File: config.mk
export PLATFORM = asap7
export DESIGN_NAME = alsu_pipe_flat
export DESIGN_NICKNAME = d
export VERILOG_FILES = /design/src/rtl/alsu_pkg.sv /design/src/rtl/alsu_pipe_if.sv /design/src/rtl/alsu_blink.sv /design/src/rtl/alsu_pipe.sv /design/src/flat_wrapper.sv
export SDC_FILE = /design/constraint.sdc
export NUM_CORES = 1
export LEC_CHECK = 0
export BUFFER_PORTS_ARGS = -buffer_cell BUFx2_ASAP7_75t_R
export CORE_AREA = 1 1 19.1 19.3
export CORNER = WC
export DETAILED_ROUTE_END_ITERATION = 10
export DIE_AREA = 0 0 20.1 20.3
export SYNTH_ARGS = -nofsm -noshare
export SYNTH_HDL_FRONTEND = slang
export SYNTH_SLANG_ARGS = --single-unit
File: constraint.sdc
# times in ps, capacitances in fF
create_clock -name clk -period 1000 [get_ports clk]
set_input_delay 100 -clock clk [delete_from_list [all_inputs] [get_ports clk]]
set_output_delay 100 -clock clk [all_outputs]
set_load 1 [all_outputs]
File: src/rtl/alsu_pkg.sv
// Shared opcode encoding and operation-validity check for the pipelined ALSU.
package alsu_pkg;

  localparam int OPCODE_W = 3;

  typedef enum logic [OPCODE_W-1:0] {
    OP_OR     = 3'd0,
    OP_XOR    = 3'd1,
    OP_ADD    = 3'd2,
    OP_MUL    = 3'd3,
    OP_SHIFT  = 3'd4,
    OP_ROTATE = 3'd5
  } opcode_e;

  // Reduction selects only make sense for the bitwise OR/XOR operations.
  function automatic logic is_invalid(input logic [OPCODE_W-1:0] op, input logic red);
    return (op > OP_ROTATE) || (red && (op != OP_OR) && (op != OP_XOR));
  endfunction

endpackage

File: src/rtl/alsu_pipe_if.sv
// Operation/result bus of the pipelined ALSU: valid/ready in, valid/ready out.
interface alsu_pipe_if
  import alsu_pkg::*;
#(
  parameter int WIDTH = 8,
  parameter int LED_W = 16
);
  logic                  in_valid;
  logic                  in_ready;
  logic [WIDTH-1:0]      A;
  logic [WIDTH-1:0]      B;
  logic                  cin;
  logic [OPCODE_W-1:0]   opcode;
  logic                  red_op_A;
  logic                  red_op_B;
  logic                  bypass_A;
  logic                  bypass_B;
  logic                  direction;
  logic                  serial_in;
  logic                  out_valid;
  logic                  out_ready;
  logic [2*WIDTH-1:0]    out;
  logic                  err;
  logic [LED_W-1:0]      leds;

  modport master (
    output in_valid, A, B, cin, opcode, red_op_A, red_op_B,
           bypass_A, bypass_B, direction, serial_in, out_ready,
    input  in_ready, out_valid, out, err, leds
  );

  modport slave (
    input  in_valid, A, B, cin, opcode, red_op_A, red_op_B,
           bypass_A, bypass_B, direction, serial_in, out_ready,
    output in_ready, out_valid, out, err, leds
  );
endinterface

File: src/rtl/alsu_blink.sv
// LED blinker: toggles all LEDs every BLINK_DIV cycles while the held result is an error.
module alsu_blink #(
  parameter int LED_W     = 16,
  parameter int BLINK_DIV = 4
) (
  input  logic             clk,
  input  logic             rst,
  input  logic             load,
  input  logic             err_next,
  input  logic             err_cur,
  output logic [LED_W-1:0] leds
);
  localparam int CNT_W = $clog2(BLINK_DIV + 1);

  logic [CNT_W-1:0] cnt;

  // A newly loaded result restarts the blink period; a clean result also darkens the LEDs.
  always_ff @(posedge clk or negedge rst) begin
    if (!rst) begin
      cnt  <= '0;
      leds <= '0;
    end else if (load) begin
      cnt <= '0;
      if (!err_next) leds <= '0;
    end else if (err_cur) begin
      if (cnt == CNT_W'(BLINK_DIV - 1)) begin
        cnt  <= '0;
        leds <= ~leds;
      end else begin
        cnt <= cnt + 1'b1;
      end
    end
  end
endmodule

File: src/rtl/alsu_pipe.sv
// Two-stage pipelined ALSU (operand capture, execute) with valid/ready flow control.
// Define ALSU_PIPE_BLINK_EN to blink the LEDs on error; otherwise they mirror err.
module alsu_pipe
  import alsu_pkg::*;
#(
  parameter int WIDTH          = 8,
  parameter     INPUT_PRIORITY = "A",
  parameter int FULL_ADDER     = 1,
  parameter int LED_W          = 16,
  parameter int BLINK_DIV      = 4
) (
  input logic        clk,
  input logic        rst,
  alsu_pipe_if.slave bus
);
  localparam int W2     = 2 * WIDTH;
  localparam bit PRIO_A = (INPUT_PRIORITY != "B");

  typedef struct packed {
    logic [WIDTH-1:0]    a;
    logic [WIDTH-1:0]    b;
    logic                cin;
    logic [OPCODE_W-1:0] opcode;
    logic                red_a;
    logic                red_b;
    logic                byp_a;
    logic                byp_b;
    logic                dir;
    logic                ser;
  } s1_t;

  s1_t              s1;
  logic             s1_valid;
  logic             out_valid_q;
  logic [W2-1:0]    out_q;
  logic             err_q;
  logic             s1_load, s2_load, exec;
  logic [W2-1:0]    res, cin_ext;
  logic             res_err;
  logic signed [W2-1:0] ax, bx;
  logic [WIDTH-1:0] red_x;
  logic             use_a, red_sel;

  assign s2_load      = !out_valid_q || bus.out_ready;
  assign s1_load      = !s1_valid || s2_load;
  assign exec         = s2_load && s1_valid;
  assign bus.in_ready = s1_load;
  assign cin_ext      = (FULL_ADDER != 0) ? {{(W2-1){1'b0}}, s1.cin} : '0;

  // NOTE: sequential state uses non-blocking assignments so every flop samples pre-edge values.
  always_ff @(posedge clk or negedge rst) begin
    if (!rst) s1_valid <= 1'b0;
    else if (s1_load) s1_valid <= bus.in_valid;
  end

  // NOTE: operand payload has no reset; s1_valid qualifies it, so stale contents are never used.
  always_ff @(posedge clk) begin
    if (s1_load && bus.in_valid) begin
      s1 <= '{a: bus.A, b: bus.B, cin: bus.cin, opcode: bus.opcode,
              red_a: bus.red_op_A, red_b: bus.red_op_B,
              byp_a: bus.bypass_A, byp_b: bus.bypass_B,
              dir: bus.direction, ser: bus.serial_in};
    end
  end

  // out_q doubles as the shift/rotate accumulator, so it updates on every execute.
  always_ff @(posedge clk or negedge rst) begin
    if (!rst) begin
      out_valid_q <= 1'b0;
      out_q       <= '0;
      err_q       <= 1'b0;
    end else if (s2_load) begin
      out_valid_q <= s1_valid;
      if (s1_valid) begin
        out_q <= res;
        err_q <= res_err;
      end
    end
  end

  always_comb begin
    // NOTE: defaults first so every path assigns every output and no latch is inferred.
    res     = '0;
    res_err = 1'b0;
    ax      = {{WIDTH{s1.a[WIDTH-1]}}, s1.a};
    bx      = {{WIDTH{s1.b[WIDTH-1]}}, s1.b};
    use_a   = (s1.byp_a && s1.byp_b) ? PRIO_A : s1.byp_a;
    red_sel = (s1.red_a && s1.red_b) ? PRIO_A : s1.red_a;
    red_x   = red_sel ? s1.a : s1.b;
    if (s1.byp_a || s1.byp_b) begin
      res = use_a ? ax : bx;
    end else if (is_invalid(s1.opcode, s1.red_a || s1.red_b)) begin
      res_err = 1'b1;
    end else begin
      case (s1.opcode)
        OP_OR:     res = (s1.red_a || s1.red_b) ? {{(W2-1){1'b0}}, |red_x} : (ax | bx);
        OP_XOR:    res = (s1.red_a || s1.red_b) ? {{(W2-1){1'b0}}, ^red_x} : (ax ^ bx);
        OP_ADD:    res = ax + bx + cin_ext;
        OP_MUL:    res = ax * bx;
        OP_SHIFT:  res = s1.dir ? {out_q[W2-2:0], s1.ser} : {s1.ser, out_q[W2-1:1]};
        OP_ROTATE: res = s1.dir ? {out_q[W2-2:0], out_q[W2-1]} : {out_q[0], out_q[W2-1:1]};
        default:   res = '0;
      endcase
    end
  end

  assign bus.out_valid = out_valid_q;
  assign bus.out       = out_q;
  assign bus.err       = err_q;

`ifdef ALSU_PIPE_BLINK_EN
  alsu_blink #(
    .LED_W    (LED_W),
    .BLINK_DIV(BLINK_DIV)
  ) u_blink (
    .clk     (clk),
    .rst     (rst),
    .load    (exec),
    .err_next(res_err),
    .err_cur (err_q),
    .leds    (bus.leds)
  );
`else
  assign bus.leds = {LED_W{err_q}};
`endif

endmodule

File: src/flat_wrapper.sv
// flat-port wrapper written by rule: the top's interface ports become plain ports
module alsu_pipe_flat import alsu_pkg::*;
#(
  parameter int WIDTH          = 8,
  parameter     INPUT_PRIORITY = " ",
  parameter int FULL_ADDER     = 1,
  parameter int LED_W          = 16,
  parameter int BLINK_DIV      = 4
)
  (clk, rst, bus_in_valid, bus_A, bus_B, bus_cin, bus_opcode, bus_red_op_A, bus_red_op_B, bus_bypass_A, bus_bypass_B, bus_direction, bus_serial_in, bus_out_ready, bus_in_ready, bus_out_valid, bus_out, bus_err, bus_leds);
  alsu_pipe_if #(.WIDTH(WIDTH), .LED_W(LED_W)) bus_i ();
  input logic clk;
  input logic rst;
  input wire logic [$bits(bus_i.in_valid)-1:0] bus_in_valid;
  input wire logic [$bits(bus_i.A)-1:0] bus_A;
  input wire logic [$bits(bus_i.B)-1:0] bus_B;
  input wire logic [$bits(bus_i.cin)-1:0] bus_cin;
  input wire logic [$bits(bus_i.opcode)-1:0] bus_opcode;
  input wire logic [$bits(bus_i.red_op_A)-1:0] bus_red_op_A;
  input wire logic [$bits(bus_i.red_op_B)-1:0] bus_red_op_B;
  input wire logic [$bits(bus_i.bypass_A)-1:0] bus_bypass_A;
  input wire logic [$bits(bus_i.bypass_B)-1:0] bus_bypass_B;
  input wire logic [$bits(bus_i.direction)-1:0] bus_direction;
  input wire logic [$bits(bus_i.serial_in)-1:0] bus_serial_in;
  input wire logic [$bits(bus_i.out_ready)-1:0] bus_out_ready;
  output wire logic [$bits(bus_i.in_ready)-1:0] bus_in_ready;
  output wire logic [$bits(bus_i.out_valid)-1:0] bus_out_valid;
  output wire logic [$bits(bus_i.out)-1:0] bus_out;
  output wire logic [$bits(bus_i.err)-1:0] bus_err;
  output wire logic [$bits(bus_i.leds)-1:0] bus_leds;
  assign bus_i.in_valid = bus_in_valid;
  assign bus_i.A = bus_A;
  assign bus_i.B = bus_B;
  assign bus_i.cin = bus_cin;
  assign bus_i.opcode = bus_opcode;
  assign bus_i.red_op_A = bus_red_op_A;
  assign bus_i.red_op_B = bus_red_op_B;
  assign bus_i.bypass_A = bus_bypass_A;
  assign bus_i.bypass_B = bus_bypass_B;
  assign bus_i.direction = bus_direction;
  assign bus_i.serial_in = bus_serial_in;
  assign bus_i.out_ready = bus_out_ready;
  assign bus_in_ready = bus_i.in_ready;
  assign bus_out_valid = bus_i.out_valid;
  assign bus_out = bus_i.out;
  assign bus_err = bus_i.err;
  assign bus_leds = bus_i.leds;
  alsu_pipe #(.WIDTH(WIDTH), .INPUT_PRIORITY(INPUT_PRIORITY), .FULL_ADDER(FULL_ADDER), .LED_W(LED_W), .BLINK_DIV(BLINK_DIV)) u_core (.clk(clk), .rst(rst), .bus(bus_i));
endmodule
Word-level counts from Yosys, hierarchy flattened:

Index checks and enable logic that the tools add are counted.

* order comparisons: 1
* $add $sub $neg: 2
* reductions and logical operators: 17
* equal/unequal tests: 6
* $mul: 1
* bitwise logic cells: 2
* multiplexer cells: 13

Operators by type and width (number)
* 16-bit two-way mux: 7
* 16-bit one-hot mux with 6 select lines: 1
* 16-bit by 1-bit adder with 16-bit output: 1
* 8-bit by 8-bit multiplier with 16-bit output: 1
* 16-bit OR: 1
* 16-bit XOR: 1
* 8-bit by 8-bit adder with 9-bit output: 1
* 8-bit two-way mux: 1
* 8-bit OR reduction: 1
* 8-bit XOR reduction: 1
* 3-bit by 2-bit == test with 1-bit output (second input constant): 2
* 3-bit == test (second input constant): 2
* 1-bit logical AND: 5
* 1-bit logical OR: 5
* 1-bit two-way mux: 4
* 3-bit by 1-bit == test with 1-bit output (second input constant): 1
* 3-bit greater-than comparator (second input constant): 1
* 3-bit logical NOT: 1
* 3-bit by 1-bit != test with 1-bit output (second input constant): 1
* 3-bit nonzero test: 1
* 1-bit logical NOT: 2
* 2-bit AND reduction: 1

* logic and storage cells: 56
* output and inout port bits: 35
* bits in registers: 45
* bits of input ports: 30

Longest topological paths before layout:

Gate-level depths: netlist of run 1.

* depth in word-level cells: 8
* depth in mapped cells: 19

Worst setup path after synthesis of run 1:

OpenSTA, ideal clock, no wires.

* kind: reg2reg
* from: reg u_core.s1, in the netlist u_core.bx[3]
* to: reg u_core.out_q[11], in the netlist u_core.bus.out[11]
* path buffers: 2
* setup time: 39.2 ps
* data arrival time: 987.9 ps
* clock period less this slack: 1027.1 ps
* path slack: -27.1 ps
* cell stages (with the launch flop): 17
* cell sequence: DFFHQNx1 BUFx2 OR2x2 BUFx2 FAx1 FAx1 XOR2x2 FAx1 FAx1 FAx1 MAJx2 MAJx2 MAJx2 OAI21x1 XNOR2x2 OA211x2 AOI211x1

* cells in the longest elaborated chain, start to end: 5
* elaborated cells between the ends (all ways): 6
* classes of those cells: add/sub: 2; mul: 1; mux: 3

RTL lines
* from (decl): RTL line alsu_pipe.sv:32 `s1_t s1;`
* from (signal assigned): RTL line alsu_pipe.sv:59 `s1 <= '{a: bus.A, b: bus.B, cin: bus.cin, opcode: bus.opcode,`
* 8-bit by 8-bit adder with 9-bit output: RTL line alsu_pipe.sv:98 `OP_ADD: res = ax + bx + cin_ext;`
* 16-bit by 1-bit adder with 16-bit output: RTL line alsu_pipe.sv:98
* 16-bit one-hot mux with 6 select lines (*): RTL line alsu_pipe.sv:95 `case (s1.opcode)`
* 16-bit two-way mux (*): RTL line alsu_pipe.sv:92 `end else if (is_invalid(s1.opcode, s1.red_a || s1.red_b)) begin`
* 16-bit two-way mux (*): RTL line alsu_pipe.sv:90 `if (s1.byp_a || s1.byp_b) begin`
* to (signal assigned): RTL line alsu_pipe.sv:75 `out_q <= res;`
* to (decl): RTL line alsu_pipe.sv:35 `logic [W2-1:0] out_q;`

Mark *: on every way between the ends. The rest lies on a longest branch, timed or not.
A chain may end at the register's enable or synchronous reset.

Final worst setup path of run 1:

* from: reg u_core.s1, in the netlist u_core.bx[5]
* to: reg u_core.out_q[12], in the netlist u_core.bus.out[12]

Same word-level chain as after synthesis.

==> flow_summary_export.csv, run 1 <==
group,metric,value,unit
cts,path_clk_slew,45,ps
detailed_routing,antenna_left,0,
cts,clk_latency,88,ps
detailed_routing,drt-initial-drc-count,127,
grt,gr-usage-all-layers,0.05218,
place,placed_cell_area,88.12,sq um
detailed_routing,vias,5723,
logic_synthesis,synthTopCellsByArea,"FAx1 (14%), DFFHQNx1 (9.4%), DFFASRHQNx1 (8.9%)",
final_layout,register_area,14.84,sq um
timing,fin_skew,7.325,ps
logic_synthesis,ys_async_sr_fraction,0.4222,
detailed_routing,avgViaCountPerCell,6.438,
power,power_density,4971,nW/um^2
timing,tightest_slew,245.5,ps
logic_synthesis,yosysSeqAreaShare,0.1833,
final_layout,syn_to_final_growth,11.95,%
timing,relSlewSlack,0.2328,
cts,clk_path_buf_depth,2,
logic_synthesis,synth-main-ff-cell,"DFFHQNx1",
setup_path,end_kind,"register",
grt,grt_max_degree,31,
floorplan,num_rows,67,
floorplan,core,326.3,sq um
final_layout,drive_gt1_frac,0.3974,
timing,period_share,0.9638,
place,place_congestion,0.5540,
logic_synthesis,synth-seq-cells,45,
setup_path,crit_chain,"BUFx3, OR2x2, FAx1, FAx1, INVx1, FAx1, INVx1, FAx1, BUFx3, XOR2x2, NAND2x1, OR2x2, OA211x2, XOR2x2, OA211x2, AOI211x1",
cts,cts_tree,"done",
timing,fin_crit,963.8,ps
cts,h-tree-depth,2,
logic_synthesis,avgSynthCellArea,0.1186,sq um
cts,clkSinkCount,45,
final_layout,final_common_cell,"INVx1",
cts,cts-root-buf,"BUFx4",
setup_path,r2r_cells,16,
logic_synthesis,ys_types,36,
setup_path,arrival,1020,ps
floorplan,start_util,0.2472,
timing,setup_violations,0,
setup_path,max_stage_delay,106,ps
setup_path,cp_max_fo,9,
floorplan,dieWidth,20.10,microns
floorplan,die_h,20.30,microns
logic_synthesis,syn_inst,680,
setup_path,slowest_stage,"DFFHQNx1",
detailed_routing,drt_first_pass_iters,4,
setup_path,r2r-start,"u_core.bx[5]$_DFFE_PP_",
status,status,"complete, no violations",
detailed_routing,drc,0,
final_layout,final_area,90.28,sq um
cts,hold_buffers,0,
detailed_routing,wirelength,1736,microns
grt,grt_pass1_vias,5370,
setup_path,crit_path_start_kind,"register",
place,port-buffer-count,64,
timing,hold_viol,0,
cts,cts_buffers,5,
setup_path,r2r_end,"u_core.bus.out[12]$_DFFE_PN0P_",
power,leakage,898.8,nW
grt,gr-total-overflow,0,
timing,rsz0062_at_grt,"no",
min_path,min_path_type,"primary input to async pin",
timing,maxSlewViolCount,0,
final_layout,final_cell_mix,"INVx1 (106), BUFx2 (98), NOR2x1 (82), FAx1 (55), AO21x1 (45)",
floorplan,ioPinCount,65,
timing,setup_tns,0,ps
final_layout,multi_input_area,56.56,sq um
setup_path,r2r_setup_slack,36,ps
logic_synthesis,yosysTopAreaCellShare,0.1392,
grt,grt_pass1_wl,2746,microns
logic_synthesis,mappedNetlistArea,80.64,sq um
power,finalPower,0.4488,mW
timing,clock.fmax,1038,MHz
power,ir_worst_vdd,1.576,mV
floorplan,die_area,408.0,sq um
setup_path,critical_path.most_common_cell,"FAx1",
logic_synthesis,synth_area_leader_cell,"FAx1",
final_layout,nFillCells,1501,
setup_path,worstPathRequired,1056,ps
setup_path,path_class,"register to register",
detailed_routing,post_drt_wl_per_cell,1.953,microns
place,dpl.hpwl,1452,microns
final_layout,nets,839,
run,drv_cap,0,
logic_synthesis,ys_warn_count,1,
final_layout,antenna_cells,0,
==> per-stage QoR <==
step | std cells | setup slack [ps] | utilization | hold WS [ps]
global route | 889 | 0.09148 | 0.2767 | 19.25
finish | 889 | 36.17 | 0.2767 | 20.48
detailed placement | 868 | -10.06 | 0.2701 | 91.67
floorplan | 698 | -6.867 | - | 71.75
CTS | 881 | 2.551 | 0.2742 | 21.04
global placement | 868 | 1.983 | 0.2701 | 90.45
==> critical path: cells and delay by family (launching register included) <==
family | cells | cell delay (ps)
flops | 1 | 106
compound gates | 3 | 127
fa+ha+maj | 4 | 337
xor+xnor | 2 | 100
simple gates | 3 | 105
buf+inv | 4 | 158
==> synth_stat cells, types with 4 or more instances <==
cell and instances:
AOI21x1 10, AO21x1 45, NAND2x1 25, XNOR2x2 39, AOI22x1 4, OAI21x1 6, NOR2x1 82, MAJx2 15
OA211x2 20, OR3x1 20, XOR2x2 22, AND2x2 28, OA222x2 7, AND3x1 4, FAx1 55, BUFx2 59
OA21x2 16, DFFHQNx1 26, AND4x1 9, AO221x1 5, AOI211x1 6, OR4x1 6, DFFASRHQNx1 19, INVx1 106
OR2x2 26
==> area by class of cell <==
class	count	share of cell area
inverters	106	0.05136
clock buffers	7	0.009205
flip-flops and latches	45	0.1644
tie cells	19	0.009205
clock inverters	1	0.001130
well taps	134	0.04328
multi-input cells	466	0.6265
repair buffers	111	0.09496
==> sequential cells by signal (all words and copies together) (netlist names) <==
name and count:
u_core.s1 9, u_core.s1_valid 1, u_core.bus.out 16, u_core.bx 8, u_core.bus.err 1, u_core.cin_ext 1, u_core.ax 8, u_core.bus.out_valid 1
==> where the power goes <==
| group | leakage (nW) | internal (mW) | switching [mW] |
|---|---|---|---|
| Sequential | 128 | 0.0521 | 0.0116 |
| Clock | 16.1 | 0.0123 | 0.0149 |
| Combinational | 755 | 0.185 | 0.172 |
| Total | 899 | 0.250 | 0.198 |
==> layer usage <==
| metal | global-route usage | vias to the layer above | wire (microns) |
|---|---|---|---|
| M7 | 0 | - | 0 |
| M6 | 0 | 0 | 0 |
| M5 | 0.01091 | 0 | 39 |
| M4 | 0.01254 | 43 | 142 |
| M3 | 0.09848 | 280 | 816 |
| M2 | 0.1320 | 3233 | 738 |
| M1 | - | 2167 | - |
==> what timing repair did <==
| item | in CTS | in global routing |
|---|---|---|
| endpoints found under the setup margin | 4 | 5 |
| setup buffers | 5 | 8 |
| pin swaps | 4 | 13 |
| resized for setup | 1 | 5 |
==> how the worst max path moves through the flow <==
stage,from,end,slack (ps),cells past startpoint
floorplan,u_core.bx[3]$_DFFE_PP_,u_core.bus.out[11]$_DFFE_PN0P_,-7,18
global placement,u_core.ax[2]$_DFFE_PP_,u_core.bus.out[11]$_DFFE_PN0P_,2,14
detailed placement,u_core.bx[3]$_DFFE_PP_,u_core.bus.out[14]$_DFFE_PN0P_,-10,16
CTS,u_core.bx[3]$_DFFE_PP_,u_core.bus.out[11]$_DFFE_PN0P_,3,17
global route,u_core.ax[5]$_DFFE_PP_,u_core.bus.out[12]$_DFFE_PN0P_,0.09,17
finish,u_core.bx[5]$_DFFE_PP_,u_core.bus.out[12]$_DFFE_PN0P_,36,16
==> logic make-up after synthesis <==
family | synth area share
fa+ha+maj | 0.1636
compound gates | 0.1813
other cells | 0.0005424
xor+xnor | 0.1278
simple gates | 0.2278
buf+inv | 0.1155
flops | 0.1833
Note: power is estimated with default switching activity, not from simulation.
==> run 2: changes to the inputs <==
Clock period 1000 ps to 1230 ps, I/O delays scaled along.
==> flow_summary_export.csv, run 2 (synthesized netlist as in run 1, its figures left out) <==
group,metric,value,unit
status,status,"complete, no violations",
detailed_routing,m4RoutedLength,172,microns
cts,path_clk_slew,43,ps
grt,grt_pass1_vias,5312,
detailed_routing,drt_first_pass_iters,4,
setup_path,end_kind,"register",
setup_path,crit_path_start_kind,"register",
timing,period_share,0.8716,
cts,cts-root-buf,"BUFx4",
cts,hold_buffers,0,
place,dp_cells,849,
timing,hold_viol,0,
detailed_routing,m3_length,774,microns
power,ir_worst_vdd,1.288,mV
floorplan,die_h,20.30,microns
min_path,min_path_type,"primary input to async pin",
cts,cts_tree,"done",
power,power_density,3949,nW/um^2
final_layout,final_cell_mix,"INVx1 (106), NOR2x1 (82), BUFx2 (79), FAx1 (55), AO21x1 (45)",
place,dpl.hpwl,1412,microns
detailed_routing,drt-initial-drc-count,146,
timing,hold_ws,44.79,ps
floorplan,ioPinCount,65,
setup_path,crit_chain,"INVx1, XNOR2x2, NAND2x1, FAx1, FAx1, INVx1, FAx1, XOR2x2, NAND2x1, OR2x2, OA211x2, XOR2x2, OA211x2, AOI211x1",
final_layout,final_area,87.26,sq um
setup_path,arrival,1130,ps
run,drv_cap,0,
power,finalPower,0.3446,mW
detailed_routing,antenna_left,0,
detailed_routing,m2_length,721,microns
cts,clk_latency,87,ps
floorplan,die_area,408.0,sq um
setup_path,path_class,"register to register",
power,leakage,849.8,nW
final_layout,nets,807,
cts,ctsResizeCount,0,
grt,grt_pass1_wl,2727,microns
setup_path,critical_path.most_common_cell,"FAx1",
timing,relSlewSlack,0.2317,
cts,cts_setup_buffers,0,
final_layout,nFillCells,1490,
final_layout,antenna_cells,0,
final_layout,instances_no_fill,857,
final_layout,largest_reg_flops,16,
grt,grt_max_degree,29,
detailed_routing,drc,0,
timing,maxSlewViolCount,0,
floorplan,num_rows,67,
timing,fin_skew,6.244,ps
final_layout,syn_to_final_growth,8.208,%
setup_path,cp.buffers_inverters,2,
grt,gr-total-overflow,0,
floorplan,dieWidth,20.10,microns
cts,h-tree-depth,2,
timing,rsz0062_at_grt,"no",
cts,clk_path_buf_depth,2,
floorplan,core,326.3,sq um
timing,clock.fmax,932.7,MHz
cts,clkSinkCount,45,
floorplan,start_util,0.2472,
place,place_congestion,0.5692,
setup_path,max_stage_delay,170,ps
grt,gr-usage-all-layers,0.05198,
place,placed_cell_area,86.42,sq um
timing,setup_tns,0,ps
setup_path,worstPathRequired,1288,ps
detailed_routing,vias,5685,
final_layout,final_common_cell,"INVx1",
detailed_routing,post_drt_wl_per_cell,1.994,microns
timing,setup_violations,0,
detailed_routing,highest_layer,"M5",
setup_path,crit_family,"adder cells",
setup_path,slowest_stage,"DFFHQNx1",
detailed_routing,wirelength,1709,microns
setup_path,cp_max_fo,15,
timing,tightest_slew,245.8,ps
final_layout,drive_gt1_frac,0.3638,
detailed_routing,avgViaCountPerCell,6.634,
place,port-buffer-count,64,
timing,fin_crit,1072,ps
cts,cts_buffers,5,
[run 2: cell types whose count changed in the layout (fill, tap and decap cells not counted), moves of 4 or more]
cell      previous run  this run
BUFx2               98        79
BUFx3                8         0
BUFx6f               5         0
DFFHQNx1            22        26
DFFHQNx2             4         0
[run 2: where the power goes]
part / internal [mW] / switching, mW / total, mW
Clock: 0.00850 / 0.0118 / 0.0204
Combinational: 0.136 / 0.132 / 0.268
Sequential: 0.0422 / 0.0134 / 0.0557
Total: 0.187 / 0.157 / 0.345
[run 2: worst paths after layout]
check,slack [ps],endpoint,from,cells after the start
worst max-delay path,158,u_core.bus.out[12]$_DFFE_PN0P_,u_core.bx[4]$_DFFE_PP_,14
worst min-delay path,45,u_core.bus.out[8]$_DFFE_PN0P_,rst,1
worst max register to register,158,u_core.bus.out[12]$_DFFE_PN0P_,u_core.bx[4]$_DFFE_PP_,14
worst min register to register,93,u_core.bus.out[0]$_DFFE_PN0P_,u_core.bus.out[0]$_DFFE_PN0P_,1
max in group asynchronous,1149,u_core.bus.out[0]$_DFFE_PN0P_,rst,1
min in group clk,49,u_core.bus.out_valid$_DFFE_PN0P_,bus_out_ready,2
[run 2: area by class of cell]
cell class | count | area (sq um) | share of cell area
Clock inverter | 2 | 0.1604 | 0.001838
Multi-Input combinational cell | 466 | 56.50 | 0.6475
Tie cell | 19 | 0.8311 | 0.009524
Clock buffer | 6 | 0.6853 | 0.007853
Sequential cell | 45 | 14.78 | 0.1694
Timing Repair Buffer | 79 | 5.759 | 0.06600
Inverter | 106 | 4.636 | 0.05313
Tap cell | 134 | 3.907 | 0.04478
[run 2: layer usage]
layer,up-vias,GRT usage
M5,0,0.01131
M7,-,0
M4,41,0.01652
M6,0,0
M3,336,0.09471
M2,3205,0.1314
M1,2103,-
[run 2: metrics by stage]
stage	util	worst slack (ps)
detailed placement	0.2649	157.4
finish	0.2675	157.9
floorplan	-	202.9
global route	0.2675	110.9
CTS	0.2675	154.0
global placement	0.2649	175.5
==> run 3: changes to the inputs <==
Settings changed: ABC_AREA set to 1, CORE_AREA 1 1 19.1 19.3 to 1 1 19.2 19.4, DIE_AREA 0 0 20.1 20.3 to 0 0 20.2 20.4.
==> flow_summary_export.csv, run 3 <==
group,metric,value,unit
place,place_congestion,0.5762,
logic_synthesis,avgSynthCellArea,0.1139,sq um
logic_synthesis,yosysTopAreaCellShare,0.1378,
cts,cts_buffers,5,
detailed_routing,drc,0,
timing,hold_ws,43.12,ps
place,placed_cell_area,86.62,sq um
timing,rsz0062_at_grt,"no",
cts,clk_latency,88,ps
cts,ctsResizeCount,0,
logic_synthesis,synth_area_leader_cell,"FAx1",
timing,maxSlewViolCount,0,
floorplan,ioPinCount,65,
timing,relSlewSlack,0.1920,
grt,grt_pass1_vias,5345,
final_layout,largest_reg_flops,16,
final_layout,final_cell_mix,"INVx1 (106), NOR2x1 (86), AO21x1 (86), BUFx2 (69), FAx1 (55)",
timing,fin_crit,1045,ps
detailed_routing,vias,5755,
timing,fin_ws,184.7,ps
detailed_routing,avgViaCountPerCell,6.474,
detailed_routing,antenna_left,0,
cts,cts-root-buf,"BUFx4",
detailed_routing,drt-initial-drc-count,108,
logic_synthesis,syn_inst,715,
cts,path_clk_slew,42,ps
setup_path,path_class,"register to register",
logic_synthesis,synth-main-ff-cell,"DFFHQNx1",
timing,clock.fmax,956.7,MHz
power,switching_share,0.4908,
cts,clk_path_buf_depth,2,
grt,grt_max_degree,31,
logic_synthesis,synthTopCellsByArea,"FAx1 (14%), DFFHQNx1 (9.3%), AO21x1 (9.2%)",
detailed_routing,drt_first_pass_iters,2,
logic_synthesis,ys_warn_count,1,
cts,cts_setup_buffers,0,
logic_synthesis,synth-seq-cells,45,
timing,period_share,0.8498,
timing,setup_violations,0,
final_layout,nets,839,
logic_synthesis,yosys-top-cells-count,"INVx1 (106), AO21x1 (86), NOR2x1 (86), FAx1 (55), NAND2x1 (43)",
logic_synthesis,ys_types,34,
logic_synthesis,mappedNetlistArea,81.47,sq um
detailed_routing,post_drt_wl_per_cell,2.029,microns
place,dpl.hpwl,1533,microns
final_layout,nFillCells,1518,
logic_synthesis,yosysSeqAreaShare,0.1815,
setup_path,end_kind,"register",
floorplan,core,328.2,sq um
timing,hold_viol,0,
timing,fin_skew,5.302,ps
floorplan,dieWidth,20.20,microns
power,leakage,869.8,nW
power,power_switching,0.1683,mW
power,pwr-share-clk,0.057,
cts,hold_buffers,0,
detailed_routing,wirelength,1804,microns
status,status,"complete, no violations",
timing,setup_tns,0,ps
power,ir_worst_vdd,1.571,mV
run,drv_cap,0,
final_layout,final_common_cell,"INVx1",
floorplan,die_h,20.40,microns
setup_path,worstPathRequired,1285,ps
setup_path,arrival,1100,ps
final_layout,drive_gt1_frac,0.2715,
timing,tightest_slew,258.5,ps
min_path,min_path_type,"primary input to async pin",
logic_synthesis,yosysMostFrequentCell,"INVx1",
final_layout,final_util,0.2663,
grt,grt_pass1_wl,2819,microns
cts,clkSinkCount,45,
place,port-buffer-count,64,
final_layout,syn_to_final_growth,7.284,%
power,p_seq_frac,0.158,
power,intPower,0.1738,mW
floorplan,die_area,412.1,sq um
final_layout,antenna_cells,0,
place,dp_slack,182.3,ps
final_layout,final_area,87.41,sq um
power,combPwrFrac,0.785,
logic_synthesis,ys_async_sr_fraction,0.4222,
grt,gr-total-overflow,0,
floorplan,start_util,0.2482,
setup_path,cp_max_fo,11,
setup_path,crit_path_start_kind,"register",
floorplan,num_rows,67,
grt,gr-usage-all-layers,0.05397,
final_layout,register_area,14.78,sq um
cts,h-tree-depth,2,
cts,cts_tree,"done",
power,power_density,3924,nW/um^2
final_layout,multi_input_area,57.07,sq um
==> run 3: cell types whose count changed after synthesis, sizes merged, moves of 12 or more <==
cell / change
NAND2: +19
OR2: -21
OA21: +18
AO21: +41
OAI21: +26
XNOR2: -35
MAJ: -12
AND3: +29
XOR2: +12
OA211: -19
==> run 3: cells by family (layout without fill, tap and decap cells) <==
group                    Yosys count  count (layout)  share of synthesized area
AND/OR/NAND/NOR                  221             221                     0.2487
AO/OA/AOI/OAI                    182             182                     0.2283
flip-flops                        45              45                     0.1815
adder cells (fa/ha/maj)           58              58                     0.1426
other                              1              19                  0.0005369
buffers and inverters            167             189                     0.1176
XOR/XNOR                          41              41                    0.08071
==> run 3: path summary, 6_finish.rpt <==
check	start	slack, ps	to	depth (start not counted)
hold reg to reg	u_core.bus.out[2]$_DFFE_PN0P_	81	u_core.bus.out[2]$_DFFE_PN0P_	1
setup reg to reg	u_core.bx[3]$_DFFE_PP_	185	u_core.bus.out[11]$_DFFE_PN0P_	17
setup / recovery	u_core.bx[3]$_DFFE_PP_	185	u_core.bus.out[11]$_DFFE_PN0P_	17
hold / removal	rst	43	u_core.bus.out[10]$_DFFE_PN0P_	1
max in group asynchronous	rst	1148	u_core.s1_valid$_DFFE_PN0P_	1
min in group clk	bus_out_ready	44	u_core.bus.out_valid$_DFFE_PN0P_	2
==> run 3: critical path: stages (launching register included) <==
cell and delay, ps:
DFFHQNx1 160, INVx1 73, NAND2x1 53, FAx1 104
XOR2x2 74, FAx1 54, INVx1 30, FAx1 109
INVx1 42, FAx1 34, INVx1 26, AND3x1 47
OA21x2 43, AO21x1 36, XNOR2x2 57, OAI21x1 21
OAI21x1 20, AOI22x1 27
==> run 3: routing by layer <==
metal  global-route usage  up-vias  wire [microns]  share of wire
M1                      -     2183               -              -
M2                 0.1404     3217             798           0.44
M3                0.09828      311             797           0.44
M4                0.01638       44             163          0.090
M5               0.008180        0              45          0.025
M6                      0        0               0              0
M7                      0        -               0              0
==> run 3: layout make-up <==
type,count,share of cell area
Multi-Input combinational cell,502,0.6529
Sequential cell,45,0.1691
Timing Repair Buffer,69,0.05755
Inverter,112,0.05721
Tap cell,134,0.04470
Tie cell,19,0.009508
Clock buffer,7,0.008173
Clock inverter,1,0.0008340
==> run 3: power by group through the flow <==
stage / Clock, mW / Sequential (mW) / Combinational, mW
floorplan: 0 / 0.0477 / 0.250
global placement: 0 / 0.0552 / 0.269
detailed placement: 0 / 0.0553 / 0.271
CTS: 0.0200 / 0.0541 / 0.271
global route: 0.0211 / 0.0549 / 0.286
finish: 0.0197 / 0.0541 / 0.269
==> run 3: through the flow <==
stage	total power [mW]	instances
floorplan	0.2979	733
global placement	0.3237	881
detailed placement	0.3260	881
CTS	0.3450	889
global route	0.3618	889
finish	0.3430	889
